<file path="src/rtl/histogram_control_if.sv">
// Host/datapath handshake bundle for the histogram controller.
// The controller side uses the slave modport; the host/datapath side uses master.
interface histogram_control_if;
    logic start;
    logic all_pixel_written;
    logic set_read_address_input_mem;
    logic read_data_ready_input_mem;
    logic set_read_address_scratch_mem;
    logic read_data_ready_scratch_mem;
    logic set_write_address_scratch_mem;
    logic shift_scratch_memory_rw_address;
    logic busy;
    logic done;
    logic sequence_error;

    modport slave (
        input  start,
        input  all_pixel_written,
        output set_read_address_input_mem,
        output read_data_ready_input_mem,
        output set_read_address_scratch_mem,
        output read_data_ready_scratch_mem,
        output set_write_address_scratch_mem,
        output shift_scratch_memory_rw_address,
        output busy,
        output done,
        output sequence_error
    );

    modport master (
        output start,
        output all_pixel_written,
        input  set_read_address_input_mem,
        input  read_data_ready_input_mem,
        input  set_read_address_scratch_mem,
        input  read_data_ready_scratch_mem,
        input  set_write_address_scratch_mem,
        input  shift_scratch_memory_rw_address,
        input  busy,
        input  done,
        input  sequence_error
    );
endinterface

</file>
<file path="src/rtl/histogram_control.sv">
// Sequencer for the histogram datapath: walks word pairs, then 32 pixel RMW updates each.
// Latency: (2+L+32*(4+L)) cycles per word pair, done one cycle after the last SHIFT.
// No backpressure: strobes are fixed-schedule; start is ignored unless idle.
module histogram_control #(
    parameter int unsigned NUM_WORD_PAIRS   = 128,
    parameter int unsigned MEM_READ_LATENCY = 1
) (
    input  logic              clock,
    input  logic              reset_n,
    histogram_control_if.slave bus
);

    localparam logic [15:0] LAST_PAIR = 16'(NUM_WORD_PAIRS - 1);
    localparam logic [2:0]  LAST_WAIT = 3'(MEM_READ_LATENCY - 1);
    localparam logic [5:0]  PIXELS    = 6'd32;

    typedef enum logic [3:0] {
        IDLE,
        SET_IN,
        WAIT_IN,
        IN_READY,
        SET_SCR,
        WAIT_SCR,
        SCR_READY,
        WRITE,
        SHIFT,
        DONE
    } state_t;

    state_t      state_q, state_d;
    logic [2:0]  wait_cnt_q, wait_cnt_d;
    logic [5:0]  pixel_count_q, pixel_count_d;
    logic [15:0] pair_count_q, pair_count_d;
    logic        seq_err_q, seq_err_d;

    always_ff @(posedge clock or negedge reset_n) begin
        if (!reset_n) begin
            state_q       <= IDLE;
            wait_cnt_q    <= 3'd0;
            pixel_count_q <= 6'd0;
            pair_count_q  <= 16'd0;
            seq_err_q     <= 1'b0;
        end else begin
            state_q       <= state_d;
            wait_cnt_q    <= wait_cnt_d;
            pixel_count_q <= pixel_count_d;
            pair_count_q  <= pair_count_d;
            seq_err_q     <= seq_err_d;
        end
    end

    always_comb begin
        state_d       = state_q;
        wait_cnt_d    = wait_cnt_q;
        pixel_count_d = pixel_count_q;
        pair_count_d  = pair_count_q;
        seq_err_d     = seq_err_q;

        case (state_q)
            IDLE: begin
                if (bus.start) begin
                    state_d       = SET_IN;
                    seq_err_d     = 1'b0;
                    pair_count_d  = 16'd0;
                    pixel_count_d = 6'd0;
                end
            end
            SET_IN: begin
                state_d    = WAIT_IN;
                wait_cnt_d = 3'd0;
            end
            WAIT_IN: begin
                if (wait_cnt_q == LAST_WAIT) begin
                    state_d    = IN_READY;
                    wait_cnt_d = 3'd0;
                end else begin
                    wait_cnt_d = wait_cnt_q + 3'd1;
                end
            end
            IN_READY: state_d = SET_SCR;
            SET_SCR: begin
                state_d    = WAIT_SCR;
                wait_cnt_d = 3'd0;
            end
            WAIT_SCR: begin
                if (wait_cnt_q == LAST_WAIT) begin
                    state_d    = SCR_READY;
                    wait_cnt_d = 3'd0;
                end else begin
                    wait_cnt_d = wait_cnt_q + 3'd1;
                end
            end
            SCR_READY: state_d = WRITE;
            WRITE: begin
                state_d       = SHIFT;
                pixel_count_d = pixel_count_q + 6'd1;
            end
            SHIFT: begin
                // Datapath flag must agree with our own pixel count; mismatch is only reported.
                if (bus.all_pixel_written != (pixel_count_q == PIXELS)) begin
                    seq_err_d = 1'b1;
                end
                if (pixel_count_q < PIXELS) begin
                    state_d = SET_SCR;
                end else if (pair_count_q == LAST_PAIR) begin
                    state_d = DONE;
                end else begin
                    state_d       = SET_IN;
                    pair_count_d  = pair_count_q + 16'd1;
                    pixel_count_d = 6'd0;
                end
            end
            DONE:    state_d = IDLE;
            default: state_d = IDLE;
        endcase
    end

    // Strobes decode straight from the state register so reset clears them at once.
    assign bus.set_read_address_input_mem      = (state_q == SET_IN);
    assign bus.read_data_ready_input_mem       = (state_q == IN_READY);
    assign bus.set_read_address_scratch_mem    = (state_q == SET_SCR);
    assign bus.read_data_ready_scratch_mem     = (state_q == SCR_READY);
    assign bus.set_write_address_scratch_mem   = (state_q == WRITE);
    assign bus.shift_scratch_memory_rw_address = (state_q == SHIFT);
    assign bus.busy                            = (state_q != IDLE);
    assign bus.done                            = (state_q == DONE);
    assign bus.sequence_error                  = seq_err_q;

endmodule

</file>
<file path="src/flat_wrapper.sv">
// flat-port wrapper written by rule: the top's interface ports become plain ports
module histogram_control_flat 
#(
    parameter int unsigned NUM_WORD_PAIRS   = 128,
    parameter int unsigned MEM_READ_LATENCY = 1
)
  (clock, reset_n, bus_start, bus_all_pixel_written, bus_set_read_address_input_mem, bus_read_data_ready_input_mem, bus_set_read_address_scratch_mem, bus_read_data_ready_scratch_mem, bus_set_write_address_scratch_mem, bus_shift_scratch_memory_rw_address, bus_busy, bus_done, bus_sequence_error);
  histogram_control_if bus_i ();
  input  logic clock;
  input  logic reset_n;
  input wire logic [$bits(bus_i.start)-1:0] bus_start;
  input wire logic [$bits(bus_i.all_pixel_written)-1:0] bus_all_pixel_written;
  output wire logic [$bits(bus_i.set_read_address_input_mem)-1:0] bus_set_read_address_input_mem;
  output wire logic [$bits(bus_i.read_data_ready_input_mem)-1:0] bus_read_data_ready_input_mem;
  output wire logic [$bits(bus_i.set_read_address_scratch_mem)-1:0] bus_set_read_address_scratch_mem;
  output wire logic [$bits(bus_i.read_data_ready_scratch_mem)-1:0] bus_read_data_ready_scratch_mem;
  output wire logic [$bits(bus_i.set_write_address_scratch_mem)-1:0] bus_set_write_address_scratch_mem;
  output wire logic [$bits(bus_i.shift_scratch_memory_rw_address)-1:0] bus_shift_scratch_memory_rw_address;
  output wire logic [$bits(bus_i.busy)-1:0] bus_busy;
  output wire logic [$bits(bus_i.done)-1:0] bus_done;
  output wire logic [$bits(bus_i.sequence_error)-1:0] bus_sequence_error;
  assign bus_i.start = bus_start;
  assign bus_i.all_pixel_written = bus_all_pixel_written;
  assign bus_set_read_address_input_mem = bus_i.set_read_address_input_mem;
  assign bus_read_data_ready_input_mem = bus_i.read_data_ready_input_mem;
  assign bus_set_read_address_scratch_mem = bus_i.set_read_address_scratch_mem;
  assign bus_read_data_ready_scratch_mem = bus_i.read_data_ready_scratch_mem;
  assign bus_set_write_address_scratch_mem = bus_i.set_write_address_scratch_mem;
  assign bus_shift_scratch_memory_rw_address = bus_i.shift_scratch_memory_rw_address;
  assign bus_busy = bus_i.busy;
  assign bus_done = bus_i.done;
  assign bus_sequence_error = bus_i.sequence_error;
  histogram_control #(.NUM_WORD_PAIRS(NUM_WORD_PAIRS), .MEM_READ_LATENCY(MEM_READ_LATENCY)) u_core (.clock(clock), .reset_n(reset_n), .bus(bus_i));
endmodule
</file>
<file path="config.mk">
export PLATFORM = ihp-sg13g2
export DESIGN_NAME = histogram_control_flat
export DESIGN_NICKNAME = d
export VERILOG_FILES = /design/src/rtl/histogram_control_if.sv /design/src/rtl/histogram_control.sv /design/src/flat_wrapper.sv
export SDC_FILE = /design/constraint.sdc
export NUM_CORES = 1
export LEC_CHECK = 0
export BUFFER_PORTS_ARGS = -buffer_cell sg13g2_buf_4
export CAP_MARGIN = 20
export CELL_PAD_IN_SITES_DETAIL_PLACEMENT = 0
export CELL_PAD_IN_SITES_GLOBAL_PLACEMENT = 1
export CORE_ASPECT_RATIO = 1.2
export CORE_MARGIN = 20
export CORE_UTILIZATION = 43
export DETAILED_ROUTE_END_ITERATION = 12
export GPL_TIMING_DRIVEN = 0
export PLACE_DENSITY = 0.89
export SYNTH_ARGS = -nofsm -noshare
export SYNTH_HDL_FRONTEND = slang
export SYNTH_SLANG_ARGS = --single-unit
</file>
<file path="constraint.sdc">
create_clock -name clock -period 1.1 [get_ports clock]
set_input_delay 0.055 -clock clock [delete_from_list [all_inputs] [get_ports clock]]
set_output_delay 0.055 -clock clock [all_outputs]
set_load 0.01 [all_outputs]
</file>
==> results of run 1 <==
## kinds of logic (layout without fill, tap and decap cells)
| logic type | Yosys count | count (layout) | share of synthesized area [%] |
|---|---|---|---|
| flops | 30 | 30 | 44.4 |
| compound gates | 42 | 42 | 12.1 |
| xor+xnor | 15 | 15 | 6.57 |
| simple gates | 110 | 110 | 30.7 |
| buf+inv | 18 | 82 | 4.60 |
| mux | 3 | 3 | 1.70 |
## metrics by stage
step / area [sq um] / utilization, % / worst slack, ns / hold WS [ns] / instances
floorplan: 3310 / - / 0.00293 / 0.152 / 218
global placement: 3490 / 48.2 / -0.132 / 0.275 / 230
detailed placement: 3590 / 49.6 / -0.275 / 0.292 / 244
CTS: 3990 / 55.2 / -0.0607 / 0.0619 / 265
global route: 4320 / 59.8 / -0.156 / 0.0931 / 282
finish: 4320 / 59.8 / -0.0803 / 0.102 / 282
## cell type report
type,instances,area (sq um),area share (%)
Buffer,10,163,3.78
Clock buffer,9,131,3.02
Multi-Input combinational cell,170,1810,41.8
Sequential cell,30,1490,34.4
Inverter,6,34.5,0.798
Clock inverter,2,10.9,0.252
Timing Repair Buffer,55,689,16.0
## cell usage after synthesis, drive strengths merged, types with 6 or more instances
master	n	area, sq um
dfrbpq	30	1470
nor2	28	207
o21ai	28	254
nand2	15	109
xor2	13	189
buf	12	120
nand2b	10	90.7
nor3	10	98.0
nand4	9	98.0
nand3	8	72.6
a21oi	7	63.5
and2	7	63.5
and3	7	88.9
inv	6	32.7
## worst max-delay path: cells and delay by family (launching register included)
family                 cells  cell delay [ns]
and+or+nand+nor            3             0.34
muxes                      1             0.14
DFF                        1             0.19
buffers and inverters      5             0.40
## path summary, 6_finish.rpt
check | from | endpoint | slack [ns]
hold / removal | bus_start | u_core.state_q[0] | 0.10
max in group asynchronous | reset_n | u_core.pixel_count_q[1] | 0.34
setup reg to reg | u_core.state_q[3] | u_core.pair_count_q[5] | -0.08
min in group asynchronous | reset_n | u_core.pair_count_q[4] | 0.17
setup / recovery | u_core.state_q[3] | u_core.pair_count_q[5] | -0.08
hold reg to reg | u_core.pair_count_q[6] | u_core.pair_count_q[6] | 0.31
## power groups by stage
stage,combinational [mW],clock (mW),sequential [mW]
finish,0.0310,0.567,1.45
global route,0.0334,0.627,1.45
CTS,0.0308,0.577,1.45
floorplan,0.00342,0,1.46
detailed placement,0.0299,0,1.46
global placement,0.0250,0,1.46
## state kept, by name (all words and copies together), names as in the netlist
signal,flops
u_core.wait_cnt_q,3
u_core.state_q,4
u_core.pair_count_q,16
u_core.pixel_count_q,6
u_core.bus.sequence_error,1
## routing by layer
layer	track usage, %	routed length, microns
Metal2	14.7	3580
Metal5	0	0
Metal3	8.29	2630
Metal4	0.119	309
## repair_timing
action,in CTS,in global routing
hold endpoints to repair,0,0
endpoints found under the setup margin,33,35
resized for setup,36,34
setup buffers,11,18
pin swaps,11,10
==> key figures, run 1 <==
Floorplan
  • Starting density of the core: a little under half
  • Row Count: 24
  • Die Area: ~0.016 sq mm
  • Die height: about 140 microns
  • Die width: 120 microns
  • Core area: 0.00723 sq mm
  • Tap cells: 0
  • Ports: 13

Power and ir drop
  • P_leak: 210 nW
  • Total power: a little over 2 mW
  • Psw: approximately 0.28 mW
  • Pwr dens: between 400 and 500 mW/mm^2
  • Internal Dissipation: roughly 1.8 mW
  • Combinational Power Share: ~1.5%
  • Clk pwr share: between 20% and 30%
  • Seq pwr share: a little over two thirds
  • Peak VDD IR: roughly 5.9 mV
  • Switching share of power: approximately 14%

Detailed routing
  • DR WL/cell: ~23 microns
  • First-iteration detailed-routing DRC count: 80
  • WL final: roughly 6500 microns
  • Post-route ant nets: 0
  • Vias: between 1500 and 2000
  • Drt via density: between 6 and 7
  • DRC viols: 0
  • Drt first pass iters: 4

CTS
  • Hold-fix buffers, CTS: 0
  • TritonCTS clock tree: built
  • Clk sinks: 30
  • Num CTS Buffers: 9
  • Clock root buffer: buf_4
  • CTS clk-pin slew, worst paths: approximately 0.040 ns
  • Worst-Skew Late Latency: ~0.22 ns
  • Bufs on Longest Clock Path: 2
  • CTS H-Tree Depth: 3

Yosys
  • Gate Count Post-Synth: 218
  • Post-synthesis instance area: ~0.0033 sq mm
  • Synth Area per Inst: around 15 sq um
  • Synthesized flop and latch total: 30
  • Synth unique cells: 30
  • Synth Flop Type: dfrbpq_1
  • Sequential cell area fraction in the yosys report: 44.4%
  • Syn nets: ~220
  • Number of warnings issued by yosys: 1

Worst setup path
  • Reg2Reg Depth: 9
  • Critical path launch point type: flip-flop
  • Crit-path most repeated cell: buf_8
  • Worst path max stage delay: about 0.19 ns
  • Worst Path Arrival: roughly 1.3 ns
  • Worst path required time: 1.21 ns
  • CP Max Fanout: 6
  • Crit-path cells: buf_8 > mux2_2 > and4_2 > buf_8 > buf_16 > buf_1 > buf_8 > and3_1 > nor3_2
  • CP max stage cell: dfrbpq_1
  • Crit. End Element: flip-flop
  • Worst setup path category: flip-flop to flip-flop

STA
  • Setup Skew: about 0.0038 ns
  • Fmax: ~850 MHz
  • Setup TNS: -0.547 ns
  • Post-route clock period utilization: 107%
  • Worst slew pin tran: roughly 0.26 ns
  • Final setup viols: 14
  • Final WS setup: -0.0803 ns
  • Max-fanout violation count: 0
  • Minimum clock period: between 1 and 1.5 ns
  • RSZ-0062 raised after global routing: yes
  • Slew margin rel.: between 80% and 90%
  • Max-slew violations: 0
  • Final Hold Viols: 0

Cells and area
  • Leading cell type in the layout, fill and taps excluded: buf_1
  • Commonest non-fill, non-tap cells in the layout: buf_1, o21ai_1, nor2_1, buf_4, dfrbpq_1
  • Ant. Diodes: 0
  • Layout cell share with drive strength beyond 1: around 28%
  • FILL cells: about 400
  • Area grow syn2layout: 30.4%
  • Nets@finish: ~290

GRT
  • Initial antenna violation count: 0
  • Grt ovf: 0
  • Largest net degree at the start of global routing: 9
  • Total Routing Usage GR: between 5 and 6%
  • First-pass GRT wire length: 9960 microns
  • Number of global-route vias before repair: 1669

Place
  • Port Buf Inserts: 12
  • DP HPWL: about 4300 microns
  • Routability cong.: 0.502

Worst hold path
  • Worst min path class: input port to flip-flop
  • Hold path depth: 3

Status
  • Status: complete, but fails checks
  • Failing checks: setup timing

Job
  • Max Cap Viol: 0
(Power assumes the default switching activity.)
==> run 2, diff against run 1 <==
--- a/config.mk
+++ b/config.mk
@@ -7,11 +7,9 @@
 export LEC_CHECK = 0
 export BUFFER_PORTS_ARGS = -buffer_cell sg13g2_buf_4
 export CAP_MARGIN = 20
-export CELL_PAD_IN_SITES_DETAIL_PLACEMENT = 0
-export CELL_PAD_IN_SITES_GLOBAL_PLACEMENT = 1
 export CORE_ASPECT_RATIO = 1.2
 export CORE_MARGIN = 20
-export CORE_UTILIZATION = 43
+export CORE_UTILIZATION = 54
 export DETAILED_ROUTE_END_ITERATION = 12
 export GPL_TIMING_DRIVEN = 0
 export PLACE_DENSITY = 0.89
==> run 2 against run 1 <==
Effect of this change: the run still ends with setup timing unresolved; via count rose by 2.2%; power fell by 0.33%; final area fell by 3.3%; utilization rose by 14 points; setup slack improved by 0.034 ns; combinational power fell by 5%; final cell count fell by 0.35%; flip-flop and latch count did not move; critical path depth fell by 2; clock-buffer cell count did not move; die area fell by 14%; critical endpoint is now u_core.pair_count_q[15]; largest cell class unchanged; highest routed layer unchanged.
==> key figures, run 2 (same netlist as run 1, synthesis figures left out) <==
Cells and area
  • Layout cell share with drive strength beyond 1: 26.3% (-1.7 points)
  • Nets@finish: 285 (-0.35%)
  • Max reg flops: 16 (unchanged)
  • Commonest non-fill, non-tap cells in the layout: buf_1, o21ai_1, buf_4
  • Area of the multi-input gates: 0.00179 sq mm (-0.80%)
  • Leading cell type in the layout, fill and taps excluded: buf_1
  • Biggest regs: u_core.pair_count_q: 16 flops, u_core.pixel_count_q: 6 flops, u_core.state_q: 4 flops
  • Ant. Diodes: 0 (unchanged)
  • FILL cells: 256 (-35%)
  • Reg with most FFs: u_core.pair_count_q
  • Reg area: 0.00149 sq mm (+0.24%)
  • Area grow syn2layout: 26.1%

Floorplan
  • Die Area: 0.0140 sq mm (-14%)
  • Tap cells: 0 (unchanged)
  • Die width: 112 microns (-7.2%)
  • Die height: 126 microns (-7.6%)
  • Row Count: 21 (-13%)
  • Ports: 13 (unchanged)
  • Starting density of the core: 58.8% (+13 points)
  • Core area: 0.00564 sq mm (-22%)

CTS
  • CTS H-Tree Depth: 3 (unchanged)
  • Bufs on Longest Clock Path: 2 (unchanged)
  • Worst-Skew Late Latency: 0.22 ns (about the same)
  • Clk sinks: 30 (unchanged)
  • Hold-fix buffers, CTS: 0 (unchanged)
  • TritonCTS clock tree: built
  • Num CTS Buffers: 9 (unchanged)
  • CTS clk-pin slew, worst paths: 0.04 ns (about the same)
  • Clock root buffer: buf_4

STA
  • Final WS setup: -0.0463 ns (+0.0340 ns)
  • RSZ-0062 raised after global routing: yes
  • Max-fanout violation count: 0 (unchanged)
  • Final Hold Viols: 0 (unchanged)
  • Max-slew violations: 0 (unchanged)
  • Fmax: 872 MHz (+3.0%)
  • Slew margin rel.: 88.6% (-1.0 points)
  • Setup Skew: 0.00411 ns (+0.000340 ns)
  • Minimum clock period: 1.15 ns (-0.0340 ns)
  • Worst slew pin tran: 0.286 ns (+0.0256 ns)
  • Final setup viols: 12 (-2)
  • Post-route clock period utilization: 104% (-3.1 points)
  • Hold_ws: 0.0704 ns (-0.0317 ns)

Worst setup path
  • Worst path required time: 1.19 ns (-0.02 ns)
  • Worst Path Arrival: 1.24 ns (-0.05 ns)
  • CP Max Fanout: 3 (-3)
  • Critical path launch point type: flip-flop
  • Worst setup path category: flip-flop to flip-flop
  • Crit. End Element: flip-flop

Detailed routing
  • Post-route ant nets: 0 (unchanged)
  • Drt via density: 6.32 (+2.6%)
  • DR WL/cell: 22.7 microns (-1.9%)
  • Drt first pass iters: 4 (unchanged)
  • WL Metal2: 3630 microns (+1.6%)
  • Metal3 wire len: 2550 microns (-3.3%)
  • DR WL Metal4: 195 microns (-37%)
  • Vias: 1777 (+2.2%)
  • Top sig layer: Metal4
  • WL final: 6380 microns (-2.2%)
  • DRC viols: 0 (unchanged)
  • First-iteration detailed-routing DRC count: 139 (+74%)

Power and ir drop
  • P_leak: 122 nW (-42%)
  • Peak VDD IR: 2.76 mV (-53%)
  • Pwr dens: 488 mW/mm^2 (+3.1%)
  • Total power: 2.04 mW (-0.33%)

GRT
  • Total Routing Usage GR: 6.09% (+0.53 points)
  • Number of global-route vias before repair: 1633 (-2.2%)
  • Grt ovf: 0 (unchanged)
  • Initial antenna violation count: 0 (unchanged)
  • First-pass GRT wire length: 9630 microns (-3.3%)
  • Largest net degree at the start of global routing: 9 (unchanged)

Place
  • Routability cong.: 0.517 (+3.0%)
  • Port Buf Inserts: 12 (unchanged)
  • Place WS: -0.281 ns (-0.00630 ns)
  • DP HPWL: 4230 microns (-1.0%)

Status
  • Failing checks: setup timing
  • Status: complete, but fails checks

Job
  • Max Cap Viol: 0 (unchanged)

Worst hold path
  • Worst min path class: input port to flip-flop
-- run 2: metal layers --
metal | vias to the layer above | global-route usage [%]
Metal1 | 909 | -
Metal2 | 821 | 16.4
Metal3 | 47 | 8.92
Metal4 | 0 | 0
Metal5 | - | 0
-- run 2: per-stage QoR --
step / cell area (sq um) / util [%] / instances / setup TNS, ns
after floorplan: 3310 / - / 218 / 0
after global placement: 3490 / 61.8 / 230 / -1.40
after detailed placement: 3580 / 63.5 / 243 / -3.67
after CTS: 3970 / 70.4 / 268 / -0.360
after global routing: 4180 / 74.1 / 281 / -1.12
final: 4180 / 74.1 / 281 / -0.212
-- run 2: path summary, 6_finish.rpt --
check | slack (ns) | end | startpoint | cells after the start
setup reg to reg | -0.05 | u_core.pair_count_q[15] | u_core.pair_count_q[0] | 7
min in group asynchronous | 0.25 | u_core.pair_count_q[4] | reset_n | 2
hold / removal | 0.07 | u_core.state_q[0] | bus_start | 3
max in group asynchronous | 0.51 | u_core.pair_count_q[13] | reset_n | 3
setup / recovery | -0.05 | u_core.pair_count_q[15] | u_core.pair_count_q[0] | 7
hold reg to reg | 0.29 | u_core.pair_count_q[6] | u_core.pair_count_q[6] | 2
-- run 2: final cells by class --
class                   instances  share of cell area [%]
plain buffers                   9                    2.74
clock buffers                   9                    3.13
clock inverters                 2                   0.261
inverters                       6                   0.825
multi-input cells             170                    42.9
flip-flops and latches         30                    35.7
repair buffers                 55                    14.5
-- run 2: what timing repair did --
action	4_1_cts	5_1_grt
pin swaps	16	20
endpoints found under the setup margin	34	29
gates resized for setup	34	24
setup buffers	16	14
-- run 2: power breakdown --
part,switching (mW),internal [mW],total (mW)
clock network,0.258,0.304,0.561
logic,0.0197,0.00980,0.0295
registers,0,1.45,1.45
-- run 2: worst max-delay path: stages, from the launching register on --
cell      delay (ns)
dfrbpq_2        0.19
and4_1          0.19
and4_2          0.19
buf_8           0.08
buf_1           0.07
nand4_1         0.12
xor2_1          0.13
nor2_1          0.06
==> run 3, diff against run 2 <==
--- a/config.mk
+++ b/config.mk
@@ -5,11 +5,12 @@
 export SDC_FILE = /design/constraint.sdc
 export NUM_CORES = 1
 export LEC_CHECK = 0
+export ABC_AREA = 1
 export BUFFER_PORTS_ARGS = -buffer_cell sg13g2_buf_4
 export CAP_MARGIN = 20
 export CORE_ASPECT_RATIO = 1.2
 export CORE_MARGIN = 20
-export CORE_UTILIZATION = 54
+export CORE_UTILIZATION = 53
 export DETAILED_ROUTE_END_ITERATION = 12
 export GPL_TIMING_DRIVEN = 0
 export PLACE_DENSITY = 0.89
==> run 3 against run 2 <==
Effect of this change: the flow still finishes with violations (setup timing); highest routed layer is now Metal5; clock-buffer cell count grew 4; critical endpoint is now u_core.pair_count_q[10]; synthesized cell count shrank 4.1%; critical path type unchanged; largest cell class is now registers; largest power group unchanged; worst hold slack gained 0.074 ns; final cell count grew 2.5%.
==> key figures, run 3 <==
Status
  • Status: complete, but fails checks
  • Failing checks: setup timing

Floorplan
  • Core area: 0.00541 sq mm (-4.1%)
  • Die height: 122 microns (-2.9%)
  • Row Count: 21 (unchanged)
  • Die Area: 0.0133 sq mm (-5.5%)
  • Starting density of the core: 55.1% (-3.6 points)
  • Die width: 108 microns (-2.7%)
  • Tap cells: 0 (unchanged)
  • Ports: 13 (unchanged)

Detailed routing
  • Drt first pass iters: 4 (unchanged)
  • Vias: 1928 (+8.5%)
  • DRC viols: 0 (unchanged)
  • WL final: 8240 microns (+29%)
  • DR WL/cell: 28.6 microns (+26%)
  • Drt via density: 6.69 (+5.9%)
  • First-iteration detailed-routing DRC count: 207 (+49%)
  • Post-route ant nets: 0 (unchanged)

STA
  • Setup Skew: 0.00718 ns (+0.00306 ns)
  • Minimum clock period: 1.32 ns (+0.178 ns)
  • Final WS setup: -0.224 ns (-0.178 ns)
  • RSZ-0062 raised after global routing: yes
  • Max-fanout violation count: 0 (unchanged)
  • Max-slew violations: 0 (unchanged)
  • Slew margin rel.: 90.3% (+1.7 points)
  • Post-route clock period utilization: 120% (+16 points)
  • Final setup viols: 25 (+13)
  • Worst slew pin tran: 0.243 ns (-0.0428 ns)
  • Hold_ws: 0.144 ns (+0.0739 ns)
  • Fmax: 755 MHz (-13%)
  • Final Hold Viols: 0 (unchanged)

GRT
  • Initial antenna violation count: 0 (unchanged)
  • Largest net degree at the start of global routing: 9 (unchanged)
  • Grt ovf: 0 (unchanged)
  • Number of global-route vias before repair: 1694 (+3.7%)
  • First-pass GRT wire length: 10700 microns (+12%)
  • Total Routing Usage GR: 7.54% (+1.5 points)

Cells and area
  • Biggest regs: u_core.pair_count_q: 16 flops, u_core.pixel_count_q: 6 flops, u_core.state_q: 4 flops
  • Fin area: 0.00402 sq mm (-3.9%)
  • Reg with most FFs: u_core.pair_count_q
  • Ant. Diodes: 0 (unchanged)
  • Area grow syn2layout: 34.7%
  • Leading cell type in the layout, fill and taps excluded: buf_1
  • Max reg flops: 16 (unchanged)
  • Nets@finish: 288 (+1.1%)
  • Commonest non-fill, non-tap cells in the layout: buf_1, inv_1, dfrbpq_1
  • Layout cell share with drive strength beyond 1: 32.6% (+6.3 points)

Power and ir drop
  • Seq pwr share: 67.8% (-3.2 points)
  • Clk pwr share: 30.1% (+2.6 points)
  • Switching share of power: 15.6% (+2.0 points)
  • Internal Dissipation: 1.80 mW (+2.4%)
  • P_leak: 125 nW (+2.5%)
  • Pwr dens: 532 mW/mm^2 (+9.1%)
  • Psw: 0.334 mW (+20%)
  • Combinational Power Share: 2.1% (+0.7 points)
  • Peak VDD IR: 3.87 mV (+40%)

Yosys
  • Synth Area per Inst: 14.3 sq um (-6.1%)
  • Synth unique cells: 26 (-13%)
  • Gate Count Post-Synth: 209 (-4.1%)
  • Synth top area share: 49.3% (+4.9 points)
  • Syn nets: 213 (-4.1%)
  • Top-count cell post-synth: inv_1
  • Sequential cell area fraction in the yosys report: 49.3% (+4.9 points)
  • Synth Flop Type: dfrbpq_1
  • Yosys top cell by area: dfrbpq_1
  • Synthesized flop and latch total: 30 (unchanged)
  • Post-synthesis instance area: 0.00298 sq mm (-10%)
  • Number of warnings issued by yosys: 1 (unchanged)
  • Synth top area cells: dfrbpq_1, nor2_1, nand2_1, inv_1, a21oi_1
  • Post-synth top cells: inv_1, dfrbpq_1, nor2_1, nand2_1, a21oi_1

Worst setup path
  • Critical path launch point type: flip-flop
  • CP Max Fanout: 8 (+5)
  • Reg-to-reg critical path startpoint: u_core.state_q[1]
  • Worst Path Arrival: 1.42 ns (+0.18 ns)
  • Crit. End Element: flip-flop
  • Worst setup path category: flip-flop to flip-flop
  • Worst setup startpoint: u_core.state_q[1]
  • Worst path required time: 1.19 ns (about the same)

Place
  • Port Buf Inserts: 12 (unchanged)
  • Routability cong.: 0.497 (-3.9%)
  • Place WS: -0.415 ns (-0.134 ns)
  • Area after DPL: 0.00322 sq mm (-10%)
  • DP HPWL: 3720 microns (-12%)

CTS
  • Clk sinks: 30 (unchanged)
  • Bufs on Longest Clock Path: 2 (unchanged)
  • CTS clk-pin slew, worst paths: 0.04 ns (about the same)
  • TritonCTS clock tree: built
  • CTS H-Tree Depth: 3 (unchanged)
  • Num CTS Buffers: 9 (unchanged)
  • Worst-Skew Late Latency: 0.23 ns (about the same)
  • Clock root buffer: buf_4

Job
  • Max Cap Viol: 0 (unchanged)

Worst hold path
  • Hold path start: bus_start
  • Worst min path class: input port to flip-flop
## run 3: changes by cell type in the layout (fill, tap and decap cells not counted), moves of 5 or more
cell / delta
inv_1: +26
dfrbpq_2: -5
nor2_2: +7
buf_1: +9
nor2_1: -5
nor3_2: +6
nand2b_1: -6
xor2_1: -13
dfrbpq_1: +5
nand2_2: +13
o21ai_1: -15
## run 3: area by class of cell
| cell class | count | area, sq um |
|---|---|---|
| Sequential cell | 30 | 1480 |
| Multi-Input combinational cell | 141 | 1440 |
| Fill cell | 198 | 1390 |
| Timing Repair Buffer | 65 | 689 |
| Inverter | 37 | 234 |
| Clock buffer | 13 | 160 |
| Clock inverter | 2 | 10.9 |
## run 3: final timing paths
path                                              to  slack, ns  depth (start not counted)
min reg2reg                  u_core.pixel_count_q[0]       0.33                          1
max in group asynchronous     u_core.pair_count_q[3]       0.38                          4
min in group asynchronous     u_core.pair_count_q[5]       0.15                          2
min                        u_core.bus.sequence_error       0.14                          4
max                          u_core.pair_count_q[10]      -0.22                         12
max reg2reg                  u_core.pair_count_q[10]      -0.22                         12
## run 3: kinds of logic after synthesis
group	after synthesis	share of synthesized area [%]
buffers and inverters	38	8.21
XOR/XNOR	2	0.973
AO/OA/AOI/OAI	29	9.00
flip-flops	30	49.3
AND/OR/NAND/NOR	110	32.5
## run 3: per-stage QoR
step                setup TNS (ns)  util, %  instances  power (mW)
finish                       -3.84     74.2        288        2.14
global route                 -5.95     74.2        288        2.19
CTS                         -0.396     70.1        277        2.11
detailed placement           -5.53     59.5        229        1.50
global placement             -3.57     58.4        221        1.49
floorplan                  -0.0572        -        209        1.47
## run 3: worst max-delay path, stage by stage, from the launching register on
cell	delay, ns
dfrbpq_2	0.23
inv_8	0.03
nand2_2	0.05
inv_1	0.05
nand3_1	0.06
nand2_2	0.08
nor3_2	0.16
buf_8	0.12
buf_1	0.09
inv_4	0.07
nor3_2	0.12
nor2_1	0.06
nor3_1	0.08
## run 3: per-layer routing
metal,GRT usage [%],routed length [microns]
Metal2,22.5,4210
Metal4,1.12,1160
Metal5,0,13
Metal3,9.05,2860
## run 3: power groups by stage
stage / sequential, mW / clock (mW) / combinational (mW)
finish: 1.45 / 0.643 / 0.0453
global placement: 1.46 / 0 / 0.0325
floorplan: 1.46 / 0 / 0.0116
CTS: 1.45 / 0.625 / 0.0386
global route: 1.45 / 0.692 / 0.0489
detailed placement: 1.46 / 0 / 0.0379
## run 3: repair_timing
item / CTS / global route
resized for setup: 31 / 35
cloned: 0 / 0
hold buffers: 0 / 0
endpoints found under the setup margin: 22 / 31
setup buffers: 33 / 18
pin swaps: 13 / 20
